### src/rtl/io_uart_pkg.sv
// Shared types and bit positions for the memory-mapped UART transmitter.
package io_uart_pkg;

    typedef enum logic [1:0] {
        S_IDLE  = 2'd0,
        S_START = 2'd1,
        S_DATA  = 2'd2,
        S_STOP  = 2'd3
    } tx_state_e;

    localparam int unsigned ST_FULL  = 7;
    localparam int unsigned ST_EMPTY = 6;
    localparam int unsigned ST_BUSY  = 5;
    localparam int unsigned ST_OVF   = 4;

    localparam int unsigned CTL_WR    = 0;
    localparam int unsigned CTL_FLUSH = 1;
    localparam int unsigned CTL_CLR   = 2;

endpackage

### src/rtl/io_uart_tx_if.sv
// I/O port bundle between the data memory's I/O ports and the UART transmitter.
interface io_uart_tx_if;
    logic [7:0] IOD;
    logic [7:0] IOE;
    logic       TXD;
    logic [7:0] STATUS;

    modport master (output IOD, output IOE, input TXD, input STATUS);
    modport slave  (input IOD, input IOE, output TXD, output STATUS);
endinterface

### src/rtl/uart_fifo.sv
// Synchronous first-word-fall-through FIFO with flush and occupancy count.
module uart_fifo #(
    parameter int unsigned DEPTH = 4,
    parameter int unsigned WIDTH = 8
) (
    input  logic                         clk,
    input  logic                         rst_n,
    input  logic                         push,
    input  logic                         pop,
    input  logic                         flush,
    input  logic [WIDTH-1:0]             din,
    output logic [WIDTH-1:0]             dout,
    output logic [$clog2(DEPTH+1)-1:0]   count,
    output logic                         full,
    output logic                         empty
);

    localparam int unsigned AW = (DEPTH > 1) ? $clog2(DEPTH) : 1;
    localparam int unsigned CW = $clog2(DEPTH + 1);

    logic [WIDTH-1:0] mem [DEPTH];
    logic [AW-1:0]    wptr;
    logic [AW-1:0]    rptr;
    logic             do_push;
    logic             do_pop;

    assign full    = (count == CW'(DEPTH));
    assign empty   = (count == '0);
    assign do_pop  = pop & ~empty;
    // A pop in the same cycle frees the slot, so a full FIFO still accepts the write.
    assign do_push = push & (~full | do_pop);
    assign dout    = mem[rptr];

    always_ff @(posedge clk or negedge rst_n) begin
        if (!rst_n) begin
            wptr  <= '0;
            rptr  <= '0;
            count <= '0;
        end else if (flush) begin
            wptr  <= '0;
            rptr  <= '0;
            count <= '0;
        end else begin
            if (do_push) begin
                wptr <= (wptr == AW'(DEPTH - 1)) ? '0 : wptr + 1'b1;
            end
            if (do_pop) begin
                rptr <= (rptr == AW'(DEPTH - 1)) ? '0 : rptr + 1'b1;
            end
            case ({do_push, do_pop})
                2'b10:   count <= count + 1'b1;
                2'b01:   count <= count - 1'b1;
                default: count <= count;
            endcase
        end
    end

    always_ff @(posedge clk) begin
        if (do_push && !flush) begin
            mem[wptr] <= din;
        end
    end

endmodule

### src/rtl/io_uart_tx.sv
// Memory-mapped 8N1 serial transmitter: edge-triggered control strobes, byte FIFO,
// frame FSM with shifter, and a registered status byte for software polling.
module io_uart_tx
    import io_uart_pkg::*;
#(
    parameter int unsigned CLKS_PER_BIT = 16,
    parameter int unsigned FIFO_DEPTH   = 4
) (
    input  logic          CLK,
    input  logic          RESET,
    io_uart_tx_if.slave   bus
);

    localparam int unsigned BW = (CLKS_PER_BIT > 1) ? $clog2(CLKS_PER_BIT) : 1;
    localparam int unsigned CW = $clog2(FIFO_DEPTH + 1);

    tx_state_e      state;
    tx_state_e      state_n;
    logic [BW-1:0]  baud;
    logic [BW-1:0]  baud_n;
    logic [2:0]     bit_idx;
    logic [2:0]     bit_n;
    logic [7:0]     shifter;
    logic [7:0]     shift_n;
    logic           txd_q;
    logic           txd_n;
    logic           baud_last;

    logic [2:0]     ctl;
    logic [2:0]     ioe_q;
    logic           wr_edge;
    logic           flush_edge;
    logic           clr_edge;
    logic           push;
    logic           pop;
    logic           ovf;
    logic           ovf_set;
    logic           unused_ioe;

    logic [7:0]     fifo_dout;
    logic [CW-1:0]  fifo_count;
    logic           fifo_full;
    logic           fifo_empty;
    logic [7:0]     status_q;
    logic [7:0]     status_n;

    assign ctl        = bus.IOE[2:0];
    assign unused_ioe = &{1'b0, bus.IOE[7:3]};
    assign wr_edge    = ctl[CTL_WR]    & ~ioe_q[CTL_WR];
    assign flush_edge = ctl[CTL_FLUSH] & ~ioe_q[CTL_FLUSH];
    assign clr_edge   = ctl[CTL_CLR]   & ~ioe_q[CTL_CLR];

    // Flush beats a coincident write: the byte is discarded without flagging overflow.
    assign push    = wr_edge & ~flush_edge & (~fifo_full | pop);
    assign ovf_set = wr_edge & ~flush_edge & fifo_full & ~pop;

    uart_fifo #(
        .DEPTH (FIFO_DEPTH),
        .WIDTH (8)
    ) u_fifo (
        .clk   (CLK),
        .rst_n (RESET),
        .push  (push),
        .pop   (pop),
        .flush (flush_edge),
        .din   (bus.IOD),
        .dout  (fifo_dout),
        .count (fifo_count),
        .full  (fifo_full),
        .empty (fifo_empty)
    );

    assign baud_last = (baud == BW'(CLKS_PER_BIT - 1));

    always_comb begin
        state_n = state;
        baud_n  = baud + 1'b1;
        bit_n   = bit_idx;
        shift_n = shifter;
        pop     = 1'b0;
        unique case (state)
            S_IDLE: begin
                baud_n = '0;
                if (!fifo_empty) begin
                    pop     = 1'b1;
                    shift_n = fifo_dout;
                    state_n = S_START;
                end
            end
            S_START: begin
                if (baud_last) begin
                    baud_n  = '0;
                    bit_n   = '0;
                    state_n = S_DATA;
                end
            end
            S_DATA: begin
                if (baud_last) begin
                    baud_n  = '0;
                    shift_n = {1'b0, shifter[7:1]};
                    bit_n   = bit_idx + 1'b1;
                    if (bit_idx == 3'd7) begin
                        state_n = S_STOP;
                    end
                end
            end
            S_STOP: begin
                if (baud_last) begin
                    baud_n = '0;
                    if (!fifo_empty) begin
                        pop     = 1'b1;
                        shift_n = fifo_dout;
                        state_n = S_START;
                    end else begin
                        state_n = S_IDLE;
                    end
                end
            end
            default: state_n = S_IDLE;
        endcase

        // Line level is computed from the next state so the TXD flop changes with the FSM.
        unique case (state_n)
            S_START: txd_n = 1'b0;
            S_DATA:  txd_n = shift_n[0];
            default: txd_n = 1'b1;
        endcase
    end

    always_comb begin
        status_n           = '0;
        status_n[ST_FULL]  = fifo_full;
        status_n[ST_EMPTY] = fifo_empty;
        status_n[ST_BUSY]  = (state != S_IDLE);
        status_n[ST_OVF]   = ovf;
        status_n[3:0]      = 4'(fifo_count);
    end

    always_ff @(posedge CLK or negedge RESET) begin
        if (!RESET) begin
            state    <= S_IDLE;
            baud     <= '0;
            bit_idx  <= '0;
            shifter  <= '0;
            txd_q    <= 1'b1;
            ioe_q    <= '0;
            ovf      <= 1'b0;
            status_q <= 8'h40;
        end else begin
            state    <= state_n;
            baud     <= baud_n;
            bit_idx  <= bit_n;
            shifter  <= shift_n;
            txd_q    <= txd_n;
            ioe_q    <= ctl;
            status_q <= status_n;
            if (ovf_set) begin
                ovf <= 1'b1;
            end else if (clr_edge) begin
                ovf <= 1'b0;
            end
        end
    end

    assign bus.TXD    = txd_q;
    assign bus.STATUS = status_q;

endmodule
### src/flat_wrapper.sv
// flat-port wrapper written by rule: the top's interface ports become plain ports
module io_uart_tx_flat import io_uart_pkg::*;
#(
    parameter int unsigned CLKS_PER_BIT = 16,
    parameter int unsigned FIFO_DEPTH   = 4
)
  (CLK, RESET, bus_IOD, bus_IOE, bus_TXD, bus_STATUS);
  io_uart_tx_if bus_i ();
  input  logic CLK;
  input  logic RESET;
  input wire logic [$bits(bus_i.IOD)-1:0] bus_IOD;
  input wire logic [$bits(bus_i.IOE)-1:0] bus_IOE;
  output wire logic [$bits(bus_i.TXD)-1:0] bus_TXD;
  output wire logic [$bits(bus_i.STATUS)-1:0] bus_STATUS;
  assign bus_i.IOD = bus_IOD;
  assign bus_i.IOE = bus_IOE;
  assign bus_TXD = bus_i.TXD;
  assign bus_STATUS = bus_i.STATUS;
  io_uart_tx #(.CLKS_PER_BIT(CLKS_PER_BIT), .FIFO_DEPTH(FIFO_DEPTH)) u_core (.CLK(CLK), .RESET(RESET), .bus(bus_i));
endmodule
### config.mk
export PLATFORM = asap7
export DESIGN_NAME = io_uart_tx_flat
export DESIGN_NICKNAME = d
export VERILOG_FILES = /design/src/rtl/io_uart_pkg.sv /design/src/rtl/io_uart_tx_if.sv /design/src/rtl/uart_fifo.sv /design/src/rtl/io_uart_tx.sv /design/src/flat_wrapper.sv
export SDC_FILE = /design/constraint.sdc
export NUM_CORES = 1
export LEC_CHECK = 0
export BUFFER_PORTS_ARGS = -buffer_cell BUFx3_ASAP7_75t_R
export CAP_MARGIN = 20
export CORE_MARGIN = 1
export CORE_UTILIZATION = 35
export CORNER = BC
export DETAILED_ROUTE_END_ITERATION = 10
export SLEW_MARGIN = 30
export SYNTH_ARGS = -nofsm -noshare
export SYNTH_HDL_FRONTEND = slang
export SYNTH_SLANG_ARGS = --single-unit
### constraint.sdc
# times in ps, capacitances in fF
create_clock -name CLK -period 220 [get_ports CLK]
set_input_delay 22 -clock CLK [delete_from_list [all_inputs] [get_ports CLK]]
set_output_delay 22 -clock CLK [all_outputs]
set_load 2 [all_outputs]
==> results of run 1 <==
[power by group through the flow]
| stage | sequential [W] | combinational, W | clock [W] |
|---|---|---|---|
| 2_1_floorplan | 0.000643 | 0.000263 | 0 |
| 3_3_place_gp | 0.000648 | 0.000294 | 0 |
| 3_5_place_dp | 0.000649 | 0.000297 | 0 |
| 4_1_cts | 0.000636 | 0.000309 | 0.000394 |
| 5_1_grt | 0.000640 | 0.000328 | 0.000407 |
| 6_report | 0.000635 | 0.000310 | 0.000388 |
[stage by stage]
step / utilization (%) / setup slack (ps) / power (W)
final: 42.64 / 15.69 / 0.001333
after floorplan: - / -4.357 / 0.0009066
after global routing: 42.64 / 7.551 / 0.001375
after CTS: 42.32 / 17.77 / 0.001338
after detailed placement: 39.45 / 16.07 / 0.0009461
after global placement: 39.45 / 17.86 / 0.0009428
[cells in the final DEF, fill, tap and decap left out, types with 3 or more instances in the layout]
cell type,n
OR2x2,3
BUFx4,9
AO21x1,16
NOR2x1,7
OA22x2,7
BUFx3,34
OR3x1,7
NAND2x1,56
AND3x1,10
OR4x1,3
INVx1,42
BUFx2,33
TIEHIx1,36
DFFASRHQNx1,36
OA21x2,41
AND2x2,6
AO211x2,4
DFFHQNx1,32
OAI21x1,13
OA211x2,15
[kinds of logic after synthesis]
kind of cell,Yosys count,synth area share (%)
DFF,68,47.56
adders and majority gates,1,0.2716
buffers and inverters,59,7.242
and+or+nand+nor,102,19.22
AOI/OAI and AO/OA,104,24.53
xor gates and xnor gates,3,0.9958
other,2,0.1811
[metal layers]
| layer | vias up | GRT usage [%] | wire [um] |
|---|---|---|---|
| M7 | - | 0 | 0 |
| M6 | 0 | 0 | 0 |
| M5 | 0 | 2.325 | 24 |
| M4 | 23 | 1.977 | 43 |
| M3 | 112 | 9.477 | 361 |
| M2 | 1763 | 12.45 | 347 |
| M1 | 1292 | - | - |
[how the worst max path moves through the flow]
stage / slack (ps) / from / endpoint / cells past startpoint
after CTS: 18 / u_core.baud[3] / u_core.u_fifo.mem[3][4] / 5
after global routing: 8 / u_core.baud[3] / u_core.u_fifo.mem[3][4] / 5
final: 16 / u_core.baud[3] / u_core.u_fifo.mem[3][4] / 5
after floorplan: -4 / u_core.baud[0] / u_core.u_fifo.mem[1][6] / 8
after global placement: 18 / u_core.baud[3] / u_core.u_fifo.mem[3][3] / 5
after detailed placement: 16 / u_core.baud[3] / u_core.u_fifo.mem[3][3] / 5
[synthesized netlist by cell type (all sizes together) (2+ instances only)]
cell type and number:
OR2 3, AO32 2, AND4 2, OR3 10, OA22 7, OA211 15, DFFASRHQN 36, XNOR2 2
OA21 41, DFFHQN 32, OAI22 2, AO211 4, NOR2 7, AND3 10, NAND2 57, INV 42
AND2 6, OR5 2, BUF 17, OAI21 13, OR4 4, AO21 17
[worst min-delay path: stages]
cell and delay (ps):
BUFx2 10, BUFx2 12, BUFx3 12, BUFx2 12
[area by class of cell]
cell class                      count  area, um2  area share, %
Tie cell                           37      1.618          2.790
Multi-Input combinational cell    210      21.75          37.50
Inverter                           42      1.837          3.167
Clock buffer                       12      1.662          2.865
Timing Repair Buffer               66      5.307          9.148
Sequential cell                    68      22.98          39.61
Tap cell                           86      2.508          4.323
Clock inverter                      4     0.3499         0.6032
[registers in the layout, summed over array words and instances, names as in the netlist]
| register | flops |
|---|---|
| u_core.baud | 4 |
| u_core.bit_idx | 3 |
| u_core.bus.STATUS | 7 |
| u_core.bus.TXD | 1 |
| u_core.ioe_q | 3 |
| u_core.ovf | 1 |
| u_core.shifter | 8 |
| u_core.state | 2 |
| u_core.u_fifo.count | 3 |
| u_core.u_fifo.mem | 32 |
| u_core.u_fifo.rptr | 2 |
| u_core.u_fifo.wptr | 2 |
==> impl_metrics.yaml, run 1 <==
run_status:
  outcome: "complete, no violations"
sta:
  rsz0062_at_grt: "no"
  tightest_slew_ps: 112.6
  fin_crit_ps: 204.3
  skew_ps: 3.686
  fin_crit_sh_pct: 92.87
  maxSlewHeadroom_pct: 64.80
  hold_ws_ps: 8.433
  finalSetupTns_ps: 0
  maxSlewViolCount: 0
  fmax_mhz: 4895
  hold_viol_final: 0
  setup_violations: 0
clocking:
  htree_levels: 3
  ctsResizeCount: 0
  tritoncts: "built"
  cts_hold_buf: 26
  cts_sinks: 68
  post_cts.repair.setup_buffers: 0
  clk_path_buf_depth: 2
  clk_pin_slew_ps: 18
  clockRootBuffer: "BUFx4"
  clk_latency_ps: 48
  numCtsBuffers: 9
setup_path:
  critPathKind: "reg2reg"
  crit_buf_inv: 0
  reg2regPathDepth: 5
  crit_fanout: 17
  cp_slowest_cell: "DFFASRHQNx1"
  timing.rr.end: "u_core.u_fifo.mem[3][4]"
  worst_setup_path_end_kind: "flip-flop"
  crit_path_cell_trace: "OR5x1, OA21x2, AO211x2, NAND2x1, OA21x2"
  crit_top_cell: "OA21x2"
  cp-start-kind: "flip-flop"
  r2r_slack_ps: 16
  required_ps: 259
  reg2reg_from: "u_core.baud[3]"
  arrival_ps: 244
  slowest_delay_ps: 44
  crit_family: "compound AO/OA/AOI/OAI gates"
power:
  power_frac_clock_pct: 29.1
  p_int_w: 0.0009496
  seq_power_share_pct: 47.6
  p_leak_nw: 33.25
  vdd_drop_max_mv: 6.784
  pwr-share-comb_pct: 23.3
  powerDensity_nw_per_um2: 22980
  switching_share_pct: 28.78
  p_switching_w: 0.0003837
layout:
  diodes: 0
  num-nets-final: 452
  syn_to_final_growth_pct: 20.07
  stdcell_count: 525
  finish.instance_area_um2: 58.01
  nFillCells: 699
  drive_gt1_share_pct: 38.50
floorplanning:
  ios: 27
  core_um2: 136.0
  start_util_pct: 35.52
  rows: 43
  die_y_um: 13.75
  die_w_um: 13.75
  dieArea_um2: 189.0
placement:
  hpwl_um: 517.1
  place_inst: 477
  port_buffers: 20
  gp_congestion: 0.5207
  dpl_cell_area_um2: 53.67
route:
  ant_nets: 0
  drc: 0
  drt-initial-drc-count: 44
  vias: 3190
  routed_wirelength_um: 777
  wire_per_inst_um: 1.480
  avgViaCountPerCell: 6.076
  dr.pass1.iters: 3
synth:
  synth_area_leaders: "DFFASRHQNx1, DFFHQNx1, NAND2x1, OA21x2, INVx1"
  synth_ff_type: "DFFASRHQNx1"
  synthArstFlopShare_pct: 52.94
  synth_top_area_share_pct: 28.24
  yosys_warnings: 1
  yosysTopAreaCell: "DFFASRHQNx1"
  avgSynthCellArea_um2: 0.1425
  synthCells: 339
  ys_types: 37
  syn_area_um2: 48.32
  ys_seq_elements: 68
  ys_seq_area_share_pct: 47.56
worst_hold_path:
  holdPathEnd: "u_core.ioe_q[1]"
  hold_class: "in2reg"
  worstHoldStart: "bus_IOE[1]"
  hold_depth: 4
grt:
  grt_pass1_wl_um: 1302
  grt_use_total_pct: 5.305
  grt_start_max_net_pins: 35
  overflow: 0
  grt_pass1_vias: 2891
flow_run:
  timing.max_cap.violations: 0
No activity file was read; power rests on OpenSTA's default activity.
==> run 2: changes to the inputs <==
--- a/config.mk
+++ b/config.mk
@@ -9,6 +9,7 @@
 export CAP_MARGIN = 20
 export CORE_MARGIN = 1
-export CORE_UTILIZATION = 35
+export CORE_UTILIZATION = 31
 export CORNER = BC
+export CTS_CLUSTER_SIZE = 8
 export DETAILED_ROUTE_END_ITERATION = 10
 export SLEW_MARGIN = 30
==> constraint.sdc (replaced) <==
# times in ps, capacitances in fF
create_clock -name CLK -period 220 [get_ports CLK]
set_input_delay 44 -clock CLK [delete_from_list [all_inputs] [get_ports CLK]]
set_output_delay 44 -clock CLK [all_outputs]
set_load 2 [all_outputs]
==> impl_metrics.yaml, run 2 (synthesis results as in run 1) <==
sta:
  tightest_slew_ps: 88.68
  setup_ws_ps: 10.69
  setup_violations: 0
  fmax_mhz: 4778
  maxSlewViolCount: 0
  fin_crit_sh_pct: 95.14
  fin_crit_ps: 209.3
  hold_viol_final: 0
  finalSetupTns_ps: 0
  maxSlewHeadroom_pct: 72.29
  rsz0062_at_grt: "no"
  skew_ps: 2.924
floorplanning:
  rows: 45
  start_util_pct: 32.02
  ios: 27
  core_um2: 150.9
  dieArea_um2: 209.8
  die_y_um: 14.48
  die_w_um: 14.48
clocking:
  htree_levels: 3
  tritoncts: "built"
  clockRootBuffer: "BUFx4"
  clk_pin_slew_ps: 17
  clk_path_buf_depth: 2
  clk_latency_ps: 47
  numCtsBuffers: 9
  cts_sinks: 68
  post_cts.repair.setup_buffers: 0
layout:
  syn_to_final_growth_pct: 15.63
  nFillCells: 750
  largest_reg_flops: 32
  drive_gt1_share_pct: 33.82
  finish.instance_area_um2: 55.87
  multiInputGateArea_um2: 21.75
  diodes: 0
  regMostFlops: "u_core.u_fifo.mem"
  num-nets-final: 421
  regArea_um2: 22.98
  final_cell_mix: "NAND2x1, INVx1, OA21x2"
  final_common_cell: "NAND2x1"
grt:
  grt_start_max_net_pins: 37
  grt_pass1_wl_um: 1329
  overflow: 0
  grt_pass1_vias: 2830
  grt_use_total_pct: 5.051
route:
  drt-initial-drc-count: 48
  drt-m2-wl_um: 341
  avgViaCountPerCell: 6.185
  routed_wirelength_um: 805
  dr.pass1.iters: 3
  m4WireLength_um: 51
  wire_per_inst_um: 1.616
  drc: 0
  ant_nets: 0
  m3_length_um: 383
  vias: 3080
placement:
  gp_congestion: 0.5129
  port_buffers: 20
  hpwl_um: 538.5
  preCtsSetupSlack_ps: 11.75
  dpl_cell_area_um2: 53.61
run_status:
  outcome: "complete, no violations"
setup_path:
  crit_top_cell: "OA21x2"
  critPathKind: "reg2reg"
  crit_fanout: 17
  arrival_ps: 248
  slowest_delay_ps: 48
  required_ps: 259
  worst_setup_path_end_kind: "flip-flop"
  cp_slowest_cell: "DFFASRHQNx1"
  crit_path_cell_trace: "OR5x1, OA21x2, AO211x2, NAND2x1, OA21x2"
  cp-start-kind: "flip-flop"
flow_run:
  timing.max_cap.violations: 0
power:
  p_total_w: 0.001327
  vdd_drop_max_mv: 4.945
  powerDensity_nw_per_um2: 23740
  p_leak_nw: 31.75
worst_hold_path:
  hold_class: "in2async"
## run 2: cell count changes in the layout (fill, tap and decap cells not counted), sizes merged
cell  delta
BUF     -29
INV      -2
## run 2: layout make-up
type | instances | share of cell area (%)
tap | 90 | 4.697
sequential | 68 | 41.13
clock buffer | 14 | 3.392
inverter | 42 | 3.288
multi-input combinational | 210 | 38.94
timing repair buffer | 35 | 5.402
tie | 37 | 2.897
clock inverter | 2 | 0.2610
## run 2: critical path, delay by kind of cell (launching register included)
| kind | cells | cell delay (ps) |
|---|---|---|
| AOI/OAI and AO/OA | 3 | 87 |
| and+or+nand+nor | 2 | 54 |
| DFF | 1 | 48 |
## run 2: where the power goes
group | internal, W | total (W) | switching, W | leakage [nW]
Combinational | 0.000177 | 0.000298 | 0.000121 | 21.6
Sequential | 0.000558 | 0.000635 | 0.0000764 | 8.50
Clock | 0.000223 | 0.000393 | 0.000171 | 1.70
## run 2: layer usage
| layer | vias up | part of all wire [%] | GRT usage [%] |
|---|---|---|---|
| M7 | - | 0 | 0 |
| M6 | 0 | 0 | 0 |
| M5 | 0 | 3.6 | 2.417 |
| M4 | 24 | 6.3 | 1.829 |
| M3 | 110 | 48 | 9.509 |
| M2 | 1716 | 42 | 11.10 |
| M1 | 1230 | - | - |
## run 2: timing repair
action / in CTS / in global routing
setup endpoints to repair: 0 / 0
endpoints found under the hold margin: 3 / 0
gates resized for setup: 0 / 0
hold buffers: 3 / 0
## run 2: metrics by stage
stage	util, %	std cells	hold WS (ps)
CTS	37.02	498	5.323
finish	37.02	498	4.941
global route	37.02	498	3.602
global placement	35.53	479	32.99
detailed placement	35.53	479	33.82
floorplan	-	374	18.21
## run 2: final timing paths
| kind | from | slack (ps) | to | depth (start not counted) |
|---|---|---|---|---|
| min reg2reg | u_core.ovf | 32 | u_core.bus.STATUS[4] | 1 |
| max reg2reg | u_core.baud[3] | 11 | u_core.u_fifo.mem[3][4] | 5 |
| min | RESET | 5 | u_core.bus.STATUS[5] | 1 |
| min in group CLK | bus_IOE[1] | 7 | u_core.ioe_q[1] | 2 |
| max | u_core.baud[3] | 11 | u_core.u_fifo.mem[3][4] | 5 |
| max in group asynchronous | RESET | 175 | u_core.bus.STATUS[6] | 1 |
